`src/rtl/kmkz_dmem_arbiter.sv`:
```
// kmkz_dmem_arbiter: shares one data-memory port between the core load/store unit and an ext master
module kmkz_dmem_arbiter #(
    parameter int unsigned STARVE_LIMIT = 4,
    parameter int unsigned TIMEOUT      = 255
) (
    input  logic        clk_i,
    input  logic        rst_i,
    input  logic        c_req_i,
    input  logic        c_we_i,
    input  logic [31:0] c_addr_i,
    input  logic [31:0] c_wdata_i,
    input  logic [3:0]  c_sel_i,
    output logic        c_ack_o,
    output logic        c_err_o,
    output logic [31:0] c_rdata_o,
    input  logic        e_req_i,
    input  logic        e_we_i,
    input  logic [31:0] e_addr_i,
    input  logic [31:0] e_wdata_i,
    input  logic [3:0]  e_sel_i,
    output logic        e_ack_o,
    output logic        e_err_o,
    output logic [31:0] e_rdata_o,
    output logic        mem_req_o,
    output logic        mem_we_o,
    output logic [31:0] mem_addr_o,
    output logic [31:0] mem_wdata_o,
    output logic [3:0]  mem_sel_o,
    input  logic        mem_ready_i,
    input  logic [31:0] mem_rdata_i
);
    typedef enum logic [1:0] {IDLE, CORE, EXT} state_t;

    localparam logic [3:0] LIMIT    = 4'(STARVE_LIMIT);
    localparam logic [7:0] TMO_LAST = 8'(TIMEOUT - 1);

    state_t      state_q, state_d;
    logic        mem_we_q, mem_we_d;
    logic [31:0] mem_addr_q, mem_addr_d;
    logic [31:0] mem_wdata_q, mem_wdata_d;
    logic [3:0]  mem_sel_q, mem_sel_d;
    logic [7:0]  tmo_q, tmo_d;
    logic [3:0]  starve_q, starve_d;
    logic        busy, tmo_hit, done, core_win;

    // The core wins unless the ext master has waited through LIMIT core grants in a row
    assign core_win = c_req_i && !(e_req_i && starve_q == LIMIT);
    assign busy     = state_q != IDLE;
    assign tmo_hit  = busy && tmo_q == TMO_LAST;
    assign done     = busy && (mem_ready_i || tmo_hit);

    assign mem_req_o   = busy;
    assign mem_we_o    = mem_we_q;
    assign mem_addr_o  = mem_addr_q;
    assign mem_wdata_o = mem_wdata_q;
    assign mem_sel_o   = mem_sel_q;

    // Completion is returned only to the owner; a ready in the timeout cycle still wins
    assign c_ack_o   = done && state_q == CORE;
    assign c_err_o   = c_ack_o && !mem_ready_i;
    assign c_rdata_o = (c_ack_o && mem_ready_i) ? mem_rdata_i : '0;
    assign e_ack_o   = done && state_q == EXT;
    assign e_err_o   = e_ack_o && !mem_ready_i;
    assign e_rdata_o = (e_ack_o && mem_ready_i) ? mem_rdata_i : '0;

    // Arbitration, grant capture, watchdog and starvation bookkeeping
    always_comb begin
        state_d     = state_q;
        mem_we_d    = mem_we_q;
        mem_addr_d  = mem_addr_q;
        mem_wdata_d = mem_wdata_q;
        mem_sel_d   = mem_sel_q;
        tmo_d       = tmo_q;
        starve_d    = starve_q;
        if (state_q == IDLE) begin
            if (core_win) begin
                state_d     = CORE;
                mem_we_d    = c_we_i;
                mem_addr_d  = c_addr_i;
                mem_wdata_d = c_wdata_i;
                mem_sel_d   = c_sel_i;
                tmo_d       = '0;
                starve_d    = e_req_i ? starve_q + 4'd1 : '0;
            end else if (e_req_i) begin
                state_d     = EXT;
                mem_we_d    = e_we_i;
                mem_addr_d  = e_addr_i;
                mem_wdata_d = e_wdata_i;
                mem_sel_d   = e_sel_i;
                tmo_d       = '0;
                starve_d    = '0;
            end else begin
                starve_d    = '0;
            end
        end else begin
            tmo_d   = tmo_q + 8'd1;
            state_d = done ? IDLE : state_q;
        end
    end

    // State and captured request registers; reset aborts any transaction in flight
    always_ff @(posedge clk_i or negedge rst_i) begin
        if (!rst_i) begin
            state_q     <= IDLE;
            mem_we_q    <= 1'b0;
            mem_addr_q  <= '0;
            mem_wdata_q <= '0;
            mem_sel_q   <= '0;
            tmo_q       <= '0;
            starve_q    <= '0;
        end else begin
            state_q     <= state_d;
            mem_we_q    <= mem_we_d;
            mem_addr_q  <= mem_addr_d;
            mem_wdata_q <= mem_wdata_d;
            mem_sel_q   <= mem_sel_d;
            tmo_q       <= tmo_d;
            starve_q    <= starve_d;
        end
    end
endmodule
```
`config.mk`:
```
export PLATFORM = ihp-sg13g2
export DESIGN_NAME = kmkz_dmem_arbiter
export DESIGN_NICKNAME = d
export VERILOG_FILES = /design/src/rtl/kmkz_dmem_arbiter.sv
export SDC_FILE = /design/constraint.sdc
export NUM_CORES = 1
export LEC_CHECK = 0
export CAP_MARGIN = 0
export CORE_MARGIN = 20
export CORE_UTILIZATION = 58
export CTS_BUF_LIST = sg13g2_buf_4 sg13g2_buf_8
export CTS_CLUSTER_DIAMETER = 80
export CTS_CLUSTER_SIZE = 6
export DETAILED_ROUTE_END_ITERATION = 10
export DONT_BUFFER_PORTS = 1
export HOLD_SLACK_MARGIN = 0.05
export PLACE_DENSITY = 0.79
export SETUP_SLACK_MARGIN = 0.1
export SLEW_MARGIN = 20
export SYNTH_ARGS = -nofsm -noshare
export SYNTH_HDL_FRONTEND = slang
export SYNTH_SLANG_ARGS = --single-unit
```
`constraint.sdc`:
```
create_clock -name clk_i -period 1.1 [get_ports clk_i]
set_input_delay 0.11 -clock clk_i [delete_from_list [all_inputs] [get_ports clk_i]]
set_output_delay 0.11 -clock clk_i [all_outputs]
set_load 0.005 [all_outputs]
```
* Word level (Yosys, flattened, before mapping)
Cells that the tools add are included.
Cells by class: add/subtract/negate cells 2, equal/unequal tests 5, muxes and demuxes 19, reductions and logical operators 19
Operators by type and width (count):
- 32-bit 2-to-1 mux | 6
- 8-bit 2-to-1 mux | 3
- 4-bit 2-to-1 mux | 4
- 1-bit logical AND | 10
- 8-bit by 1-bit adder with 8-bit output (second input constant) | 1
- 8-bit == test (second input constant) | 1
- 2-bit 2-to-1 mux | 4
- 2-bit nonzero test | 3
- 4-bit by 1-bit adder with 4-bit output (second input constant) | 1
- 4-bit by 3-bit == test with 1-bit output (second input constant) | 1
- 2-bit AND reduction | 2
- 3-bit inequality test (second input constant) | 1
- 2-bit by 1-bit == test with 1-bit output (second input constant) | 1
- 2-bit == test (second input constant) | 1
- 1-bit zero test | 2
- 2-bit zero test | 1
- 1-bit 2-to-1 mux | 2
- 1-bit logical OR | 1
Word-level totals: flip-flop bits (word level) 83, input bits 175, output and inout port bits 138, word-level logic and storage cells 52

* Logic depth before layout (Yosys ltp)
Gate-level depths: netlist (run 1).
depth in word-level cells 7, depth in mapped cells 7, depth with buffers taken out 5

* Worst setup path after synthesis (run 1)
OpenSTA, ideal clock, no wires.
kind register to register, start register starve_q[0], end register mem_addr_q[0] (netlist: mem_addr_o[0]), setup time 0.116 ns, data arrival time 0.921 ns, required time 0.984 ns, path slack 0.063 ns, cell stages (with the launch flop) 8, path buffers 3, clock period less this slack 1.037 ns, path through dfrbpq_1 > buf_8 > or2_1 > or3_2 > a21oi_2 > buf_16 > buf_16 > a21o_1
On the way: word-level cells in the longest chain between the ends 6, elaborated cells on any way between the ends 7, those cells by class 1 x eq/ne; 1 x mux; 5 x reduce/logical
Ends and longest elaborated chain:
- from (decl) | RTL line 43 | logic [3:0] starve_q, starve_d;
- from (signal assigned) | RTL line 118 | starve_q <= starve_d;
- 4-bit by 3-bit == test with 1-bit output (*) | RTL line 47 | assign core_win = c_req_i && !(e_req_i && starve_q == LIMIT);
- 1-bit logical AND (*) | RTL line 47
- 1-bit zero test (*) | RTL line 47
- 1-bit logical AND (*) | RTL line 47
- 2-bit nonzero test (no line)
- 2-bit AND reduction (no line)
- to (signal assigned) | RTL line 114 | mem_addr_q <= mem_addr_d;
- to (decl) | RTL line 39 | logic [31:0] mem_addr_q, mem_addr_d;
Every way passes the cells marked *; elsewhere a longest branch is shown, timed or not. A chain may end at the register's enable or synchronous reset.

* Worst setup path after layout (run 1)
start input port c_req_i, end register mem_wdata_q[9] (netlist: mem_wdata_o[9])
On the way: word-level cells in the longest chain between the ends 3, elaborated cells on any way between the ends 4, those cells by class 1 x mux; 3 x reduce/logical
Ends and longest elaborated chain:
- from (decl) | RTL line 8 | input logic c_req_i,
- 1-bit logical AND (*) | RTL line 47
- 2-bit nonzero test (no line)
- 2-bit AND reduction (no line)
- to (signal assigned) | RTL line 115 | mem_wdata_q <= mem_wdata_d;
- to (decl) | RTL line 40 | logic [31:0] mem_wdata_q, mem_wdata_d;
Marks and branches as above.

==> results of run 1 <==
-- cell usage after synthesis --
master    number
nand3_1       76
nor2b_1        1
mux2_1         1
nor2_1         7
nor4_2         1
nand2_1        9
and2_1        68
nand2b_1       4
a21oi_2        1
or2_1          1
inv_2          1
inv_1          5
buf_8          9
nor2_2         1
a21o_1        74
dfrbpq_1      83
a21oi_1        2
buf_1         31
nand4_1        6
buf_4          5
buf_2          8
o21ai_1      151
nor3_1         6
or3_2          1
buf_16         8
and4_1         1
-- worst paths after layout --
kind                       slack (ps)         endpoint  cells after the start
setup / recovery                 -290   mem_wdata_o[9]                      4
hold / removal                   -130   mem_addr_o[10]                      0
setup reg to reg                 -280    mem_addr_o[4]                     10
hold reg to reg                   330         tmo_q[3]                      1
max in group asynchronous        1160       state_q[1]                      0
min in group clk_i                -10  mem_wdata_o[13]                      3
-- flip-flops by register name, indices dropped and copies added, names as in the netlist --
| name | flops |
|---|---|
| mem_we_o | 1 |
| starve_q | 4 |
| mem_sel_o | 4 |
| tmo_q | 8 |
| mem_addr_o | 32 |
| state_q | 2 |
| mem_wdata_o | 32 |
-- stage by stage --
step / instances / total power, mW / hold slack, ps / util
final: 810 / 14.5 / -133 / 0.963
after global routing: 810 / 14.8 / -136 / 0.963
after CTS: 786 / 12.4 / -104 / 0.877
after detailed placement: 593 / 9.19 / 236 / 0.609
after global placement: 593 / 9.04 / 223 / 0.609
after floorplan: 561 / 8.15 / 207 / -
-- power by group --
| group | switching [mW] | total, mW | internal, mW |
|---|---|---|---|
| clock | 0.987 | 2.12 | 1.14 |
| sequential | 0.884 | 6.68 | 5.80 |
| combinational | 2.40 | 5.68 | 3.28 |
-- what timing repair did --
item | CTS | global route
endpoints found under the hold margin | 157 | 117
setup buffers | 31 | 14
pin swaps | 154 | 92
resized for setup | 121 | 94
hold buffers | 132 | 10
setup endpoints to repair | 146 | 151
-- cells by family after synthesis --
| kind of cell | synth area share |
|---|---|
| DFF | 0.449 |
| muxes | 0.00200 |
| buffers and inverters | 0.108 |
| AOI/OAI and AO/OA | 0.258 |
| and+or+nand+nor | 0.183 |
-- cell type report --
| class | count | area, sq um |
|---|---|---|
| repair buffers | 280 | 5830 |
| multi-input cells | 411 | 4120 |
| flip-flops and latches | 83 | 4080 |
| fillers | 192 | 555 |
| clock buffers | 17 | 392 |
| clock inverters | 13 | 70.8 |
| inverters | 6 | 47.2 |
-- per-layer routing --
layer   part of all wire  vias up  wire [microns]
Metal2              0.47     3304           19700
Metal5            0.0055        -             232
Metal1                 -     2549               -
Metal4              0.15       30            6200
Metal3              0.38      755           15800
==> summary.md, run 1 <==
| Metric | Value |
|---|---|
| Most common cell after layout, fill and taps aside | `o21ai_1` |
| Slowest CP cell | `dlygate4sd3_1` |
| Routed wire length | `41900 microns` |
| Register area share after synthesis | `0.449` |
| Htree depth | `4` |
| Die height | `165 microns` |
| Max-fanout violation count | `2` |
| Synth area leaders | `dfrbpq_1 45%, o21ai_1 15%, a21o_1 10%` |
| Synth-to-layout area growth | `60.4%` |
| Fin crit share | `1.27` |
| CP top delay family | `buffers and inverters` |
| Setup Viol. Count Final | `150` |
| Final min period | `1390 ps` |
| Busiest grt layer | `Metal2` |
| Synth Cell Area | `9060 sq um` |
| Half-perimeter wire length after detailed placement | `19400 microns` |
| Fin area | `14500 sq um` |
| Final hold violation count | `85` |
| Initial Utilization | `0.600` |
| Antenna viol nets, final | `0` |
| Max Fanout on Critical Path | `48` |
| Reg-to-reg startpoint | `state_q[0]` |
| CTS root buf | `buf_4` |
| DRC Markers | `0` |
| Metal3 usage | `0.209` |
| Slew Viols, Final | `0` |
| Bufs on Longest Clock Path | `2` |
| Global-route wire length before repair | `47100 microns` |
| Router iterations before antenna repair | `5` |
| Largest net degree at the start of global routing | `84` |
| Io pins | `313` |
| Clock transition at path regs | `40 ps` |
| GRT Total Usage | `0.158` |
| Clk sink count | `83` |
| Syn Area/Cell | `16.2 sq um` |
| Status | `finished with violations` |
| Share of layout cells above drive strength 1 | `0.201` |
| Routed length per instance | `51.8 microns` |
| Net Count, Synth | `736` |
| Cell Pwr Density | `996 nW/um^2` |
| GRT Residual Overflow | `0` |
| Tightest Pin Transition | `739 ps` |
| Failing checks | `negative hold slack, max-fanout violations, negative setup slack` |
| GR Util Metal2 | `0.426` |
| Port Buffer Count | `0` |
| Clock latency reported for the late side of the worst-skew pair | `340 ps` |
| Ys Warns | `1` |
| CTS tree | `done` |
| Gp weighted congestion | `0.614` |
| Metal4 usage | `0.0243` |
| Std cell rows | `32` |
| Slack of the critical path | `-292 ps` |
| Initial antenna violation count | `0` |
| RSZ-0062 raised after global routing | `yes` |
| Cts bufs inserted | `17` |
| Dpl cell area | `9200 sq um` |
| Number of global-route vias before repair | `5502` |
| Number of diodes | `0` |
| Vias | `6638` |
| VDD IR-drop max | `12.1 mV` |
| Cells after synthesis | `561` |
| Synth unique cells | `26` |
| Worst setup SP type | `primary input` |
| P_leak | `276 nW` |
| Width of the die | `165 microns` |
| Setup WS pre-CTS | `-16.9 ps` |
| TNS Setup | `-17840 ps` |
| Crit path DAT | `1620 ps` |
| Endpoint class of the critical path | `flip-flop` |
| Largest area contributor in the netlist | `dfrbpq_1` |
| Critical Path RT | `1320 ps` |
| Max Cap Viol | `0` |
| Hold Path Class | `primary input to asynchronous set/reset pin` |
| Crit path buf inv count | `1` |
| Hold WS | `-133 ps` |
| Vias/cell | `8.20` |
| Crit-path cells | `dlygate4sd3_1 > nand3_1 > o21ai_1 > a21o_1` |
| CP Class | `primary input to flip-flop` |
| Area share of the largest cell type after synthesis | `0.449` |
| Starting DRT DRC Count | `911` |
| Most frequent cells in the layout | `151 x o21ai_1, 141 x dlygate4sd3_1, 77 x dfrbpq_1` |
| Register bit count reported by yosys | `83` |
| Final #Nets | `974` |
| Worst setup path start | `c_req_i` |
| Fmax | `0.718 GHz` |
| # Taps | `0` |
| CP peak stage delay | `860 ps` |
| Clock Skews | `6.63 ps` |
| Core Footprint | `15100 sq um` |
| Die ar. | `27200 sq um` |
| Relative slew slack | `0.705` |
Power figures use the tool's default switching activity.
==> run 2: changes to the inputs <==
--- a/config.mk
+++ b/config.mk
@@ -6,15 +6,14 @@
 export NUM_CORES = 1
 export LEC_CHECK = 0
 export CAP_MARGIN = 0
-export CORE_MARGIN = 20
-export CORE_UTILIZATION = 58
+export CORE_MARGIN = 22
+export CORE_UTILIZATION = 40
 export CTS_BUF_LIST = sg13g2_buf_4 sg13g2_buf_8
 export CTS_CLUSTER_DIAMETER = 80
 export CTS_CLUSTER_SIZE = 6
 export DETAILED_ROUTE_END_ITERATION = 10
 export DONT_BUFFER_PORTS = 1
 export HOLD_SLACK_MARGIN = 0.05
-export PLACE_DENSITY = 0.79
 export SETUP_SLACK_MARGIN = 0.1
 export SLEW_MARGIN = 20
 export SYNTH_ARGS = -nofsm -noshare
==> run 2 against run 1 <==
The run ends with max-fanout violations, negative setup slack unresolved. Setup slack gained 240 ps. Global-route usage fell by 5.8 points. Clock-buffer cell count stayed put. First-iteration DRC count is 59% lower. Sequential cell count unchanged. Register-to-register slack improved by 270 ps. Non-clock buffer count fell by 72. Clock power fell by 6%. Critical endpoint is now e_err_o. Largest power group unchanged.
==> summary.md, run 2 (same netlist as run 1, synthesis figures left out) <==
| Metric | Value |
|---|---|
| Htree depth | `4 (unchanged)` |
| Failing checks | `max-fanout violations, negative setup slack` |
| Setup Viol. Count Final | `65 (-57%)` |
| Cell count after placement | `588 (-0.84%)` |
| VDD IR-drop max | `21.5 mV (+78%)` |
| Global-route wire length before repair | `42000 microns (-11%)` |
| CP Capture Point | `e_err_o` |
| GRT Residual Overflow | `0 (unchanged)` |
| Final min period | `1150 ps (-240 ps)` |
| Max Fanout on Critical Path | `3 (-94%)` |
| Antenna viol nets, final | `0 (unchanged)` |
| Reg2Reg Depth | `6 (-4)` |
| Reg-to-reg slack, setup | `-10 ps (+270 ps)` |
| Fmax | `0.868 GHz (+21%)` |
| Setup WS pre-CTS | `-51.6 ps (-34.7 ps)` |
| Cell Pwr Density | `964 nW/um^2 (-3.2%)` |
| Flop pwr share | `0.534 (+0.073)` |
| Hold Path Class | `primary input to flip-flop` |
| Relative slew slack | `0.734 (+0.0286)` |
| Routed length per instance | `40.2 microns (-22%)` |
| CP top delay family | `buffers and inverters` |
| Crit path DAT | `1040 ps (-580 ps)` |
| Slew Viols, Final | `0 (unchanged)` |
| Reg-to-reg startpoint | `starve_q[1]` |
| GRT Total Usage | `0.0997 (-0.0581)` |
| Clock Skews | `5.87 ps (-0.763 ps)` |
| Endpoint class of the critical path | `primary output` |
| Die ar. | `37800 sq um (+39%)` |
| CP Class | `flip-flop to primary output` |
| Most frequent cells in the layout | `151 x o21ai_1, 78 x dlygate4sd3_1, 77 x dfrbpq_1` |
| Half-perimeter wire length after detailed placement | `20600 microns (+6.3%)` |
| Io pins | `313 (unchanged)` |
| Metal4 Routed Length | `935 microns (-85%)` |
| Std cell rows | `39 (+22%)` |
| CTS tree | `done` |
| Critical Path RT | `990 ps (-330 ps)` |
| Number of diodes | `0 (unchanged)` |
| Sw frac | `0.264 (-0.0314)` |
| Share of layout cells above drive strength 1 | `0.187 (-0.0142)` |
| CTS root buf | `buf_8` |
| Max-fanout violation count | `4 (+2)` |
| Crit path buf inv count | `5 (+4)` |
| Gp weighted congestion | `0.716 (+17%)` |
| WL Metal2 | `14600 microns (-26%)` |
| Core Footprint | `22100 sq um (+47%)` |
| Clock transition at path regs | `30 ps (about the same)` |
| Total power | `12.3 mW (-15%)` |
| R2r endpoint | `mem_wdata_o[16]` |
| Port Buffer Count | `0 (unchanged)` |
| Pint | `9.05 mW (-11%)` |
| Final #Nets | `902 (-7.4%)` |
| Wire length on Metal3 | `14100 microns (-11%)` |
| DRC Markers | `0 (unchanged)` |
| Max Cap Viol | `0 (unchanged)` |
| Hold WS | `25.7 ps (+158 ps)` |
| Clock latency reported for the late side of the worst-skew pair | `230 ps (-110 ps)` |
| Slowest CP cell | `dfrbpq_1` |
| Largest net degree at the start of global routing | `84 (unchanged)` |
| Initial Utilization | `0.409 (-0.191)` |
| Tightest Pin Transition | `667 ps (-71.6 ps)` |
| Bufs on Longest Clock Path | `2 (unchanged)` |
| Starting DRT DRC Count | `377 (-59%)` |
| RSZ-0062 raised after global routing | `yes` |
| Vias/cell | `6.98 (-15%)` |
| Worst setup SP type | `flip-flop` |
| Final hold violation count | `0 (-100%)` |
| Cell mode on critical path | `buf_1` |
| Fin crit share | `1.05 (-0.218)` |
| Clk pwr share | `0.163 (+0.016)` |
| Power share of the combinational group | `0.304 (-0.088)` |
| Synth-to-layout area growth | `40.6%` |
| Hold Startpoint | `c_req_i` |
| Router iterations before antenna repair | `4 (-1)` |
| Levels on crit path | `7 (+3)` |
| Fin cells | `738 (-8.9%)` |
| Crit-path cells | `buf_2 > nand2b_2 > buf_1 > buf_1 > buf_1 > buf_2 > nor3_2` |
| Finished Core Util | `0.575 (-0.388)` |
| Die height | `195 microns (+18%)` |
| NetSw | `3.24 mW (-24%)` |
| P_leak | `737 nW (+170%)` |
| Status | `finished with violations` |
| Clk sink count | `83 (unchanged)` |
| Most common cell after layout, fill and taps aside | `o21ai_1` |
| Routed wire length | `29700 microns (-29%)` |
| Vias | `5149 (-22%)` |
| Number of global-route vias before repair | `4932 (-10%)` |
| Width of the die | `195 microns (+18%)` |
| Initial antenna violation count | `0 (unchanged)` |
| Worst setup path start | `state_q[0]` |
| # Taps | `0 (unchanged)` |
| Slack of the critical path | `-51.9 ps (+240 ps)` |
| Cts bufs inserted | `17 (unchanged)` |
| CP peak stage delay | `170 ps (-690 ps)` |
## run 2: per-layer routing
layer   global-route usage  vias up  share of wire
Metal5                   0        -              0
Metal4             0.00163        0          0.032
Metal3               0.166      210           0.48
Metal2               0.240     2540           0.49
Metal1                   -     2399              -
## run 2: worst min-delay path by stage
stage                           end  slack (ps)  cells after the start
CTS                  mem_addr_o[13]          -7                      0
floorplan             mem_addr_o[0]         210                      0
global route         mem_addr_o[14]          50                      1
finish                  starve_q[1]          30                      2
global placement        starve_q[2]         230                      2
detailed placement  mem_wdata_o[20]         240                      1
## run 2: through the flow
| step | area (sq um) | setup TNS [ps] |
|---|---|---|
| after CTS | 12200 | -1360 |
| after detailed placement | 9070 | -874 |
| final | 12700 | -1790 |
| after global placement | 9070 | -150 |
| after floorplan | 9060 | 0 |
| after global routing | 12700 | -6250 |
## run 2: power groups by stage
| stage | clock network (mW) | registers (mW) | logic, mW |
|---|---|---|---|
| 2_1_floorplan | 0 | 6.22 | 1.94 |
| 3_3_place_gp | 0 | 6.59 | 2.34 |
| 3_5_place_dp | 0 | 6.60 | 2.43 |
| 4_1_cts | 2.05 | 6.57 | 3.28 |
| 5_1_grt | 2.16 | 6.68 | 4.00 |
| 6_report | 2.00 | 6.56 | 3.73 |
## run 2: area by class of cell
cell class	instances	area (sq um)
Fill cell	1101	9410
Multi-Input combinational cell	411	4100
Sequential cell	83	4080
Timing Repair Buffer	208	4050
Clock buffer	17	401
Clock inverter	13	70.8
Inverter	6	45.4
## run 2: timing repair
| action | CTS | global route |
|---|---|---|
| pin swaps | 160 | 64 |
| gates resized for setup | 114 | 45 |
| setup buffers | 35 | 6 |
| hold buffers | 73 | 6 |
| setup endpoints to repair | 143 | 144 |
| hold endpoints to repair | 140 | 10 |
==> run 3: changes to the inputs <==
--- a/config.mk
+++ b/config.mk
@@ -5,9 +5,9 @@
 export SDC_FILE = /design/constraint.sdc
 export NUM_CORES = 1
 export LEC_CHECK = 0
+export ABC_AREA = 1
 export CAP_MARGIN = 0
-export CORE_MARGIN = 22
-export CORE_UTILIZATION = 40
+export CORE_UTILIZATION = 36
 export CTS_BUF_LIST = sg13g2_buf_4 sg13g2_buf_8
 export CTS_CLUSTER_DIAMETER = 80
 export CTS_CLUSTER_SIZE = 6
==> run 3 against run 2 <==
Sequential share of layout area down 2.8 points. Sequential power up 2%. The run still ends with max-fanout violations, negative setup slack unresolved. Combinational power up 27%. Setup slack better by 30 ps. Routed wire length up 10%. First-iteration DRC count up 56%. Non-clock buffer count up 112. Core utilization up 2.3 points. Cell area up 9.7%.
==> summary.md, run 3 <==
| Metric | Value |
|---|---|
| FILL cells | `1097 (-0.36%)` |
| Critical Path RT | `1200 ps (+210 ps)` |
| Relative slew slack | `0.884 (+0.150)` |
| Crit path DAT | `1220 ps (+180 ps)` |
| Clock transition at path regs | `30 ps (about the same)` |
| Ys Warns | `1 (unchanged)` |
| Reg-to-reg slack, setup | `-20 ps (about the same)` |
| Clock Skews | `6.28 ps (+0.417 ps)` |
| Fin cells | `897 (+22%)` |
| Failing checks | `max-fanout violations, negative setup slack` |
| Slack of the critical path | `-21.9 ps (+30.0 ps)` |
| Tightest Pin Transition | `290 ps (-377 ps)` |
| # Taps | `0 (unchanged)` |
| Simple-Gate Fraction of Synth Area | `0.399 (+0.216)` |
| Net Count, Synth | `778 (+5.7%)` |
| Area share of the largest cell type after synthesis | `0.468 (+0.0199)` |
| RSZ-0062 raised after global routing | `yes` |
| Fin crit share | `1.02 (-0.0273)` |
| Most frequent cells after synthesis | `151 x nand3_1, 87 x nand2_1, 83 x dfrbpq_1` |
| CTS tree | `done` |
| Syn Area/Cell | `14.4 sq um (-11%)` |
| Routed length per instance | `36.4 microns (-9.5%)` |
| WHS Path Cells | `2 (unchanged)` |
| Final #Nets | `1061 (+18%)` |
| Half-perimeter wire length after detailed placement | `20100 microns (-2.9%)` |
| Initial antenna violation count | `0 (unchanged)` |
| Starting DRT DRC Count | `588 (+56%)` |
| Die ar. | `36200 sq um (-4.3%)` |
| Vias | `5938 (+15%)` |
| Power share of the combinational group | `0.351 (+0.047)` |
| Global-route wire length before repair | `44500 microns (+6.1%)` |
| GRT Residual Overflow | `0 (unchanged)` |
| Clock latency reported for the late side of the worst-skew pair | `230 ps (about the same)` |
| NetSw | `3.79 mW (+17%)` |
| Antenna viol nets, final | `0 (unchanged)` |
| Number of diodes | `0 (unchanged)` |
| GRT Total Usage | `0.110 (+0.0104)` |
| Most frequent cells in the layout | `151 x nand3_1, 148 x dlygate4sd3_1, 84 x nand2_1` |
| Multiplexer area fraction after synthesis | `0 (-0.00200)` |
| VDD IR-drop max | `18.3 mV (-15%)` |
| Routed wire length | `32600 microns (+10%)` |
| Vias/cell | `6.62 (-5.1%)` |
| Compound-Gate Fraction of Synth Area | `0.0157 (-0.243)` |
| Synth unique cells | `21 (-19%)` |
| DRC Markers | `0 (unchanged)` |
| Hold Path Class | `primary input to flip-flop` |
| Most common cell after layout, fill and taps aside | `nand3_1` |
| Cell count after placement | `679 (+15%)` |
| Largest family of logic cells by synthesized area | `simple AND/OR/NAND/NOR gates` |
| Finished Core Util | `0.598 (+0.0229)` |
| Largest net degree at the start of global routing | `74 (-12%)` |
| Max-fanout violation count | `2 (-2)` |
| Flop pwr share | `0.498 (-0.036)` |
| Setup Viol. Count Final | `3 (-95%)` |
| Std cell rows | `40 (+2.6%)` |
| Htree depth | `4 (unchanged)` |
| Clk pwr share | `0.150 (-0.013)` |
| Final min period | `1120 ps (-30.0 ps)` |
| Width of the die | `190 microns (-2.2%)` |
| Cell with the most instances after synthesis | `nand3_1` |
| Cell Pwr Density | `964 nW/um^2 (about the same)` |
| Slew Viols, Final | `0 (unchanged)` |
| Status | `finished with violations` |
| Endpoint class of the critical path | `flip-flop` |
| Fmax | `0.891 GHz (+2.7%)` |
| Sw frac | `0.281 (+0.0179)` |
| Max Fanout on Critical Path | `7 (+4)` |
| Register area share after synthesis | `0.468 (+0.0199)` |
| Cells after synthesis | `603 (+7.5%)` |
| Synth-to-layout area growth | `61.1%` |
| Port Buffer Count | `0 (unchanged)` |
| Router iterations before antenna repair | `4 (unchanged)` |
| Gp weighted congestion | `0.612 (-15%)` |
| Die height | `190 microns (-2.2%)` |
| CTS root buf | `buf_8` |
| Number of global-route vias before repair | `5503 (+12%)` |
| Dominant synthesized flop cell | `dfrbpq_1` |
| CP Class | `flip-flop to flip-flop` |
| Max Cap Viol | `0 (unchanged)` |
| Final hold violation count | `0 (unchanged)` |
| Io pins | `313 (unchanged)` |
| Synth area leaders | `dfrbpq_1 47%, nand3_1 16%, nand4_1 8.8%` |
| Post-synthesis xor/xnor area fraction | `0.00167 (+0.00167)` |
| Largest area contributor in the netlist | `dfrbpq_1` |
| Register bit count reported by yosys | `83 (unchanged)` |
| Worst setup SP type | `flip-flop` |
| Share of layout cells above drive strength 1 | `0.268 (+0.0806)` |
| Bufs on Longest Clock Path | `2 (unchanged)` |
| Clk sink count | `83 (unchanged)` |
| Reg2Reg Depth | `8 (+2)` |
| Pint | `9.68 mW (+7.0%)` |
| Cts bufs inserted | `17 (unchanged)` |
| P_leak | `750 nW (+1.8%)` |
| Initial Utilization | `0.371 (-0.0378)` |
| Core Footprint | `23400 sq um (+5.5%)` |
| Synth Cell Area | `8680 sq um (-4.2%)` |
[run 3: cell families after synthesis]
group / count (synthesis)
buffers and inverters: 104
AOI/OAI and AO/OA: 15
and+or+nand+nor: 400
DFF: 83
xor gates and xnor gates: 1
[run 3: path summary, 6_finish.rpt]
path / endpoint / from
hold reg to reg: tmo_q[0] / tmo_q[0]
min in group asynchronous: mem_addr_o[7] / rst_i
setup reg to reg: mem_wdata_o[27] / state_q[1]
max in group asynchronous: mem_wdata_o[6] / rst_i
setup / recovery: mem_wdata_o[27] / state_q[1]
hold / removal: state_q[0] / c_req_i
[run 3: cell type report]
type	instances	area [sq um]	area share
flip-flops and latches	83	4080	0.292
inverters	48	303	0.0217
multi-input cells	416	3880	0.278
repair buffers	320	5240	0.375
clock buffers	17	401	0.0287
clock inverters	13	70.8	0.00506
[run 3: power by group through the flow]
stage | Clock (mW) | Sequential, mW | Combinational, mW
after floorplan | 0 | 6.34 | 2.13
after global placement | 0 | 6.69 | 2.72
after detailed placement | 0 | 6.68 | 2.87
after CTS | 2.08 | 6.69 | 4.15
after global routing | 2.19 | 6.81 | 5.05
final | 2.03 | 6.71 | 4.73
[run 3: critical path: stages (launching register included)]
cell and delay, ps:
dfrbpq_2 200, inv_2 50, nand2_2 60, nor2_2 120, buf_8 160, buf_16 100
buf_1 90, nand4_1 150, nand3_1 70
[run 3: metrics by stage]
step	total power [mW]	cell area [sq um]	hold WS, ps	worst slack (ps)	setup TNS, ps
3_5_place_dp	9.55	9190	239	-5.94	-11.6
2_1_floorplan	8.47	8680	207	239	0
4_1_cts	12.9	13100	25.5	16.4	0
3_3_place_gp	9.42	9180	233	52.5	0
5_1_grt	14.0	14000	27.9	-81.9	-1850
6_report	13.5	14000	12.2	-21.9	-34.8
[run 3: timing repair]
item	in CTS	in global routing
endpoints found under the setup margin	146	166
pin swaps	58	66
setup buffers	23	5
hold buffers	145	3
hold endpoints to repair	86	10
resized for setup	176	99
[run 3: per-layer routing]
| layer | up-vias | global-route usage | routed length [microns] |
|---|---|---|---|
| Metal5 | - | 0 | 38 |
| Metal4 | 6 | 0.0127 | 2710 |
| Metal2 | 2831 | 0.274 | 15700 |
| Metal3 | 393 | 0.167 | 14200 |
| Metal1 | 2708 | - | - |
